===== config.mk =====
export PLATFORM = asap7
export DESIGN_NAME = nx_link_fifo_flat
export DESIGN_NICKNAME = d
export VERILOG_FILES = /design/src/rtl/nx_link_fifo_if.sv /design/src/rtl/nx_link_fifo.sv /design/src/flat_wrapper.sv
export SDC_FILE = /design/constraint.sdc
export NUM_CORES = 1
export LEC_CHECK = 0
export BUFFER_PORTS_ARGS = -buffer_cell BUFx2_ASAP7_75t_R
export CORE_MARGIN = 0.75
export CORE_UTILIZATION = 64
export CORNER = TC
export DETAILED_ROUTE_END_ITERATION = 8
export GPL_ROUTABILITY_DRIVEN = 0
export GPL_TIMING_DRIVEN = 0
export HOLD_SLACK_MARGIN = 12.0
export PLACE_DENSITY = 0.87
export SYNTH_ARGS = -nofsm -noshare
export SYNTH_HDL_FRONTEND = slang
export SYNTH_SLANG_ARGS = --single-unit
export TNS_END_PERCENT = 50

===== constraint.sdc =====
# times in ps, capacitances in fF
create_clock -name clk_i -period 570 [get_ports clk_i]
set_clock_uncertainty 15 [all_clocks]
set_input_delay 28.5 -clock clk_i [delete_from_list [all_inputs] [get_ports clk_i]]
set_output_delay 28.5 -clock clk_i [all_outputs]
set_load 0.5 [all_outputs]

===== src/rtl/nx_link_fifo_if.sv =====
// Valid/ready message stream between a link FIFO and a node port.
// The producer drives data/valid, the consumer drives ready.
interface nx_link_fifo_if #(
  parameter int unsigned STREAM_WIDTH = 32
);
  logic [STREAM_WIDTH-1:0] data;
  logic                    valid;
  logic                    ready;

  modport master (
    output data,
    output valid,
    input  ready
  );

  modport slave (
    input  data,
    input  valid,
    output ready
  );
endinterface


===== src/rtl/nx_link_fifo.sv =====
// Elastic buffer on an inter-node message link. Every output is taken from registered
// state, which breaks the combinational ready path between tiles.
module nx_link_fifo #(
  parameter int unsigned STREAM_WIDTH = 32,
  parameter int unsigned DEPTH        = 4
) (
  input  logic                     clk_i,
  input  logic                     rst_i,
  nx_link_fifo_if.slave            wr_if,
  nx_link_fifo_if.master           rd_if,
  output logic [$clog2(DEPTH):0]   level_o
);

  localparam int unsigned AW = $clog2(DEPTH);
  localparam logic [AW:0] PtrOne = {{AW{1'b0}}, 1'b1};

  logic [STREAM_WIDTH-1:0] r_mem [DEPTH];
  logic [AW:0]             r_wr_ptr;
  logic [AW:0]             r_rd_ptr;
  logic [AW:0]             w_wr_ptr_nxt;
  logic [AW:0]             w_rd_ptr_nxt;
  logic                    w_full;
  logic                    w_empty;
  logic                    w_push;
  logic                    w_pop;

  // The extra pointer bit tells full from empty when the low bits match.
  assign w_empty = (r_wr_ptr == r_rd_ptr);
  assign w_full  = (r_wr_ptr[AW] != r_rd_ptr[AW]) &&
                   (r_wr_ptr[AW-1:0] == r_rd_ptr[AW-1:0]);

  assign w_push = wr_if.valid && !w_full;
  assign w_pop  = !w_empty && rd_if.ready;

  always_comb begin
    w_wr_ptr_nxt = r_wr_ptr;
    w_rd_ptr_nxt = r_rd_ptr;
    if (w_push) begin
      w_wr_ptr_nxt = r_wr_ptr + PtrOne;
    end
    if (w_pop) begin
      w_rd_ptr_nxt = r_rd_ptr + PtrOne;
    end
  end

  always_ff @(posedge clk_i or negedge rst_i) begin
    if (!rst_i) begin
      r_wr_ptr <= '0;
      r_rd_ptr <= '0;
    end else begin
      r_wr_ptr <= w_wr_ptr_nxt;
      r_rd_ptr <= w_rd_ptr_nxt;
    end
  end

  always_ff @(posedge clk_i or negedge rst_i) begin
    if (!rst_i) begin
      for (int i = 0; i < int'(DEPTH); i++) begin
        r_mem[i] <= '0;
      end
    end else if (w_push) begin
      r_mem[r_wr_ptr[AW-1:0]] <= wr_if.data;
    end
  end

  assign wr_if.ready = !w_full;
  assign rd_if.valid = !w_empty;
  assign rd_if.data  = r_mem[r_rd_ptr[AW-1:0]];
  assign level_o     = r_wr_ptr - r_rd_ptr;

endmodule


===== src/flat_wrapper.sv =====
// flat-port wrapper written by rule: the top's interface ports become plain ports
module nx_link_fifo_flat 
#(
  parameter int unsigned STREAM_WIDTH = 32,
  parameter int unsigned DEPTH        = 4
)
  (clk_i, rst_i, level_o, wr_if_data, wr_if_valid, wr_if_ready, rd_if_data, rd_if_valid, rd_if_ready);
  nx_link_fifo_if #(.STREAM_WIDTH(STREAM_WIDTH)) wr_if_i ();
  nx_link_fifo_if #(.STREAM_WIDTH(STREAM_WIDTH)) rd_if_i ();
  input  logic clk_i;
  input  logic rst_i;
  output logic [$clog2(DEPTH):0] level_o;
  input wire logic [$bits(wr_if_i.data)-1:0] wr_if_data;
  input wire logic [$bits(wr_if_i.valid)-1:0] wr_if_valid;
  output wire logic [$bits(wr_if_i.ready)-1:0] wr_if_ready;
  output wire logic [$bits(rd_if_i.data)-1:0] rd_if_data;
  output wire logic [$bits(rd_if_i.valid)-1:0] rd_if_valid;
  input wire logic [$bits(rd_if_i.ready)-1:0] rd_if_ready;
  assign wr_if_i.data = wr_if_data;
  assign wr_if_i.valid = wr_if_valid;
  assign wr_if_ready = wr_if_i.ready;
  assign rd_if_data = rd_if_i.data;
  assign rd_if_valid = rd_if_i.valid;
  assign rd_if_i.ready = rd_if_ready;
  nx_link_fifo #(.STREAM_WIDTH(STREAM_WIDTH), .DEPTH(DEPTH)) u_core (.clk_i(clk_i), .rst_i(rst_i), .wr_if(wr_if_i), .rd_if(rd_if_i), .level_o(level_o));
endmodule

==> results of run 1 <==
==> routing by layer <==
metal | share of wire, % | track usage (%) | vias to the layer above | wire (µm)
M6 | 0.076 | 0 | 6 | 2
M1 | - | - | 2876 | -
M4 | 17 | 4.450 | 125 | 442
M2 | 27 | 35.73 | 4440 | 703
M7 | 0.15 | 0 | - | 4
M5 | 4.1 | 5.843 | 8 | 108
M3 | 52 | 37.03 | 990 | 1384
==> cells in the mapped netlist <==
| cell type | count | area [µm²] |
|---|---|---|
| AO21x1 | 34 | 2.974 |
| TIEHIx1 | 1 | 0.04374 |
| OR2x2 | 2 | 0.1750 |
| NAND2x1 | 99 | 8.661 |
| NAND2x2 | 1 | 0.1458 |
| NOR2x1 | 3 | 0.2624 |
| FAx1 | 1 | 0.2041 |
| NOR3x1 | 1 | 0.1604 |
| XNOR2x2 | 6 | 0.9623 |
| XOR2x2 | 2 | 0.3208 |
| OA211x2 | 32 | 3.732 |
| INVx1 | 70 | 3.062 |
| XOR2x1 | 1 | 0.1750 |
| BUFx6f | 4 | 0.5832 |
| OR3x1 | 4 | 0.3499 |
| BUFx2 | 57 | 4.155 |
| AOI21x1 | 2 | 0.2333 |
| OA21x2 | 33 | 3.368 |
| AO32x1 | 63 | 7.348 |
| BUFx12f | 3 | 0.7873 |
| AND4x1 | 1 | 0.1021 |
| DFFASRHQNx1 | 134 | 50.80 |
| OAI22x1 | 64 | 9.331 |
| AND3x1 | 8 | 0.6998 |
==> cell type report <==
type	instances	area [µm²]	area share, %
flip-flops and latches	134	50.80	38.83
multi-input cells	357	39.21	29.97
repair buffers	246	18.69	14.29
tie cells	134	5.861	4.481
plain buffers	64	5.526	4.224
clock buffers	29	4.972	3.801
inverters	70	3.062	2.341
well taps	90	2.624	2.006
clock inverters	1	0.07290	0.05573
==> worst min-delay path, cell delays in order <==
cell	delay, ps
BUFx2	13
BUFx2	16
BUFx2	16
BUFx4	21
BUFx2	54
==> layout by cell type, fill, tap and decap left out, types with 32 or more instances in the layout <==
cell type | netlist | layout
AO21x1 | 34 | 34
INVx1 | 70 | 70
DFFASRHQNx1 | 134 | 134
OA211x2 | 32 | 32
NAND2x1 | 99 | 99
TIEHIx1 | 1 | 134
OAI22x1 | 64 | 64
OA21x2 | 33 | 33
AO32x1 | 63 | 63
BUFx2 | 57 | 306
==> through the flow <==
step / cells / instance area [µm²] / setup slack (ps) / hold slack [ps]
floorplan: 759 / 104.5 / 269.4 / -7.663
global placement: 921 / 112.3 / 244.1 / 40.99
detailed placement: 923 / 113.2 / 238.7 / 27.11
CTS: 1124 / 130.7 / 148.8 / 12.22
global route: 1125 / 130.8 / 134.3 / 14.37
finish: 1125 / 130.8 / 140.5 / 15.16
==> how the worst max path moves through the flow <==
| stage | startpoint | to | slack (ps) | cells past startpoint |
|---|---|---|---|---|
| floorplan | u_core.r_rd_ptr[1] | u_core.r_mem[10] | 269 | 8 |
| global placement | u_core.r_rd_ptr[1] | rd_if_data[5] | 244 | 7 |
| detailed placement | u_core.r_rd_ptr[1] | rd_if_data[5] | 239 | 7 |
| CTS | u_core.r_rd_ptr[1] | rd_if_data[5] | 149 | 7 |
| global route | u_core.r_rd_ptr[1] | rd_if_data[24] | 134 | 8 |
| finish | u_core.r_rd_ptr[1] | rd_if_data[2] | 141 | 8 |
==> power by group <==
group / switching (mW) / total, mW / internal, mW
registers: 0.0875 / 0.555 / 0.467
logic: 0.463 / 0.931 / 0.469
clock network: 0.104 / 0.278 / 0.174
==> state kept, by name (all words and copies together), names as in the netlist <==
register	count
u_core.r_mem	128
u_core.r_rd_ptr	3
u_core.r_wr_ptr	3
==> repair_timing <==
item | CTS | global route
hold buffers | 171 | 1
setup endpoints to repair | 0 | 0
setup buffers | 0 | 0
hold endpoints to repair | 213 | 1
==> logic make-up after synthesis <==
group | after synthesis | synth area share [%]
buffers and inverters | 134 | 8.707
adder cells (fa/ha/maj) | 1 | 0.2069
flip-flops | 134 | 51.50
AND/OR/NAND/NOR | 119 | 10.70
XOR/XNOR | 9 | 1.478
other | 1 | 0.04435
AO/OA/AOI/OAI | 228 | 27.36
==> qor.yml, run 1 <==
outcome:
  status: "completed"
worst_setup_path:
  arrival_ps: 386
  crit_path_cell_trace: "BUFx2, INVx1, BUFx2, BUFx2, NAND2x1, OA21x2, AO21x1, BUFx2"
  crit_type: "register to output pin"
  rr_endpoint: "u_core.r_mem[60]"
  worstReg2RegStart: "u_core.r_rd_ptr[1]"
  cp_max_fo: 10
  r2r_slack_ps: 229
  crit_path_top_delay_cell: "DFFASRHQNx1"
  end_kind: "output pin"
  path_buf_inv: 5
  cp.required_ps: 527
  cp_top_family: "buffers and inverters"
  crit_top_cell: "BUFx2"
  cpPeakStageDelay_ps: 68
  worst_setup_path_start_kind: "register"
  reg2reg_depth: 8
logic_synthesis:
  avgSynthCellArea_um2: 0.1576
  ys_types: 24
  synth_area_um2: 98.63
  ys_ff_latch: 134
  synth_seq_area_share_pct: 51.50
  synth_cells: 626
  ys_warn_count: 1
cts:
  path_clk_slew_ps: 14
  cts_root_buf: "BUFx4"
  cts.sinks: 134
  insertion_delay_ps: 85
  clock_path_buffers: 2
  h-tree-depth: 4
  cts_tree: "done"
  cts_resized: 0
  cts_buffers: 17
floorplan:
  io_pins: 73
  row_count: 45
  die_w_um: 13.91
  initial_core_util_pct: 65.65
  core-area_um2: 150.2
  die_h_um: 13.91
  fp.dieArea_um2: 193.6
sta:
  finalHoldViolations: 0
  min_period_ps: 429.5
  slew_violations: 0
  max_slew_margin_pct: 61.07
  fmax_mhz: 2328
  rsz0062_at_grt: "no"
  setup_viol_count_final: 0
  tightest_slew_ps: 124.6
  period_share_pct: 75.35
  finalSetupTns_ps: 0
route:
  viasPerCell: 7.507
  routed_wl_mm: 2.646
  remaining_drc_errors: 0
  first_iter_violations: 189
  dr_total_vias: 8445
  drt_pass1_iterations: 4
  final_antenna_net_count: 0
  wl_per_cell_um: 2.352
pwr:
  ir_drop_mv: 4.218
  p_per_area_nw_per_um2: 13480
  p_total_mw: 1.764
  p_leak_nw: 85.05
placed_design:
  port-buffer-count: 72
  dp_hpwl_mm: 1.575
finish:
  drive_gt1_share_pct: 40.19
  fillers: 552
  n_antenna_cell: 0
  syn_to_final_growth_pct: 32.62
  final_nets: 1061
  post-route-util_pct: 87.06
grt:
  grt_util_all_layers_pct: 16.98
  grt.overflow.total: 0
  grt_pass1_vias: 8070
  grt_max_degree: 59
  grt_first_pass_wirelength_mm: 4.092
flow_run:
  max_cap_viol_count: 0
min_path:
  min_path_type: "primary input to asynchronous set/reset pin"
Power figures use the tool's default switching activity.
==> run 2, diff against run 1 <==
ABC_AREA = 1   (was not set)
CORE_UTILIZATION = 61   (was 64)
PLACE_DENSITY = 0.82   (was 0.87)
clock period = 400 ps   (was 570 ps; I/O delays follow)
==> run 2 against run 1 <==
  * Utilization down 8.9 points
  * Sequential share of layout area decreased by 7.7 points
  * Power up 63%
  * Sequential power grew 30%
  * Non-clock buffer count rose by 43
  * Area after synthesis is 32% higher
  * Critical endpoint is now rd_if_data[1]
==> qor.yml, run 2 <==
outcome:
  status: "completed"
finish:
  largest-register: "u_core.r_mem"
  post-route-util_pct: 78.18
  n_antenna_cell: 0
  largest_reg_flops: 128
  syn_to_final_growth_pct: 25.46
  regArea_um2: 50.80
  final_common_cell: "BUFx2"
  multiInputGateArea_um2: 63.48
  final_nets: 1364
  drive_gt1_share_pct: 29.82
  top_regs: "u_core.r_mem: 128 flops, u_core.r_rd_ptr: 3 flops, u_core.r_wr_ptr: 3 flops"
  fillers: 963
  fin_cells: 1444
  layout_common_cells: "331 x BUFx2, 138 x INVx1, 136 x NAND2x1, 134 x DFFASRHQNx1, 134 x TIEHIx1"
sta:
  finalSetupTns_ps: 0
  max_slew_margin_pct: 32.52
  fmax_mhz: 2608
  finalHoldViolations: 0
  slew_violations: 0
  rsz0062_at_grt: "no"
  min_period_ps: 383.5
  setup_viol_count_final: 0
  tightest_slew_ps: 215.9
  period_share_pct: 95.87
logic_synthesis:
  synthArstFlopShare_pct: 100.0
  synth_area_leader_cell: "DFFASRHQNx1"
  avgSynthCellArea_um2: 0.1402
  synth_area_leaders: "DFFASRHQNx1 39%, NAND3x1 16%, OAI21x1 12%, NAND2x1 9.2%, BUFx2 4.8%"
  synth_cells: 927
  synth_common_cells: "139 x INVx1, 136 x NAND2x1, 134 x DFFASRHQNx1"
  synth_area_um2: 130.0
  synth_seq_area_share_pct: 39.07
  ys_ff_latch: 134
  post-synth-top-area-fraction_pct: 39.07
  synthFlopType: "DFFASRHQNx1"
  ys_types: 21
  synth_most_common_cell: "INVx1"
  ys_warn_count: 1
route:
  routed_wl_mm: 2.951
  topRoutingLayerUsed: "M5"
  remaining_drc_errors: 0
  drt_pass1_iterations: 4
  wl_per_cell_um: 2.044
  wl_m4_um: 330
  viasPerCell: 6.738
  first_iter_violations: 201
  m2_length_um: 979
  dr_total_vias: 9729
  wl_m3_mm: 1.584
  final_antenna_net_count: 0
worst_setup_path:
  cp.required_ps: 365
  arrival_ps: 348
  end_kind: "output pin"
  cp_max_fo: 10
  crit_type: "register to output pin"
  worst_setup_path_start_kind: "register"
  r2r_slack_ps: 35
grt:
  grt_first_pass_wirelength_mm: 4.720
  grt.overflow.total: 0
  grt_pass1_vias: 9542
  grt_util_all_layers_pct: 14.28
  grt_max_degree: 53
placed_design:
  dp.cells: 1208
  dp_hpwl_mm: 1.911
  port-buffer-count: 40
floorplan:
  initial_core_util_pct: 62.31
  die_h_um: 16.10
  fp.dieArea_um2: 259.2
  core-area_um2: 208.6
  row_count: 53
  die_w_um: 16.10
  io_pins: 73
cts:
  path_clk_slew_ps: 15
  clock_path_buffers: 2
  cts_root_buf: "BUFx4"
  cts_tree: "done"
  h-tree-depth: 4
  insertion_delay_ps: 85
  cts.sinks: 134
  cts_buffers: 17
pwr:
  ir_drop_mv: 7.126
  p_total_mw: 2.880
  p_per_area_nw_per_um2: 17660
  p_leak_nw: 106.5
min_path:
  min_path_type: "primary input to asynchronous set/reset pin"
flow_run:
  max_cap_viol_count: 0
run 2: final timing paths:
check,startpoint,depth (start not counted),to
min in group clk_i,rd_if_ready,8,u_core.r_rd_ptr[2]
worst max-delay path,u_core.r_rd_ptr[0],6,rd_if_data[1]
max in group asynchronous,rst_i,5,u_core.r_mem[3]
worst max register to register,u_core.r_rd_ptr[1],11,u_core.r_mem[67]
worst min-delay path,rst_i,6,u_core.r_mem[61]
worst min register to register,u_core.r_mem[26],3,u_core.r_mem[26]
run 2: kinds of logic after synthesis:
family | count (synthesis) | synth area share (%)
buffers and inverters | 245 | 12.11
adder cells (fa/ha/maj) | 1 | 0.1570
XOR/XNOR | 10 | 1.234
AND/OR/NAND/NOR | 305 | 27.74
flip-flops | 134 | 39.07
other | 1 | 0.03364
AO/OA/AOI/OAI | 231 | 19.65
run 2: through the flow:
step	cell area, µm²	hold WS [ps]	setup slack [ps]
2_1_floorplan	135.8	-16.16	93.95
3_3_place_gp	141.8	42.58	61.07
3_5_place_dp	142.6	34.57	56.69
4_1_cts	162.8	12.10	2.943
5_1_grt	163.1	12.92	5.159
6_report	163.1	11.56	16.52
run 2: worst max-delay path, stage by stage, from the launching register on:
cell and delay, ps:
DFFASRHQNx1 72, BUFx2 44, BUFx2 52, NOR2x1 25
AO21x1 27, AO21x1 21, BUFx2 19
run 2: power breakdown:
| group | switching, mW | internal (mW) |
|---|---|---|
| logic | 1.04 | 0.702 |
| registers | 0.0767 | 0.643 |
| clock network | 0.150 | 0.267 |
run 2: layer usage:
layer | global-route usage (%) | vias up
M6 | 0 | 0
M7 | 0 | -
M3 | 32.25 | 691
M2 | 31.30 | 5363
M5 | 2.563 | 0
M4 | 2.978 | 76
M1 | - | 3599
run 2: area by class of cell:
type                            count  area share [%]
Inverter                          140           3.772
Tap cell                          106           1.895
Multi-Input combinational cell    547           38.92
Sequential cell                   134           31.14
Timing Repair Buffer              248           11.50
Clock buffer                       30           3.281
Buffer                            105           5.900
Tie cell                          134           3.593
run 2: what timing repair did:
| item | CTS | global route |
|---|---|---|
| setup endpoints to repair | 0 | 30 |
| gates resized for setup | 0 | 3 |
| endpoints found under the hold margin | 216 | 0 |
| hold buffers | 204 | 0 |
| setup buffers | 0 | 2 |
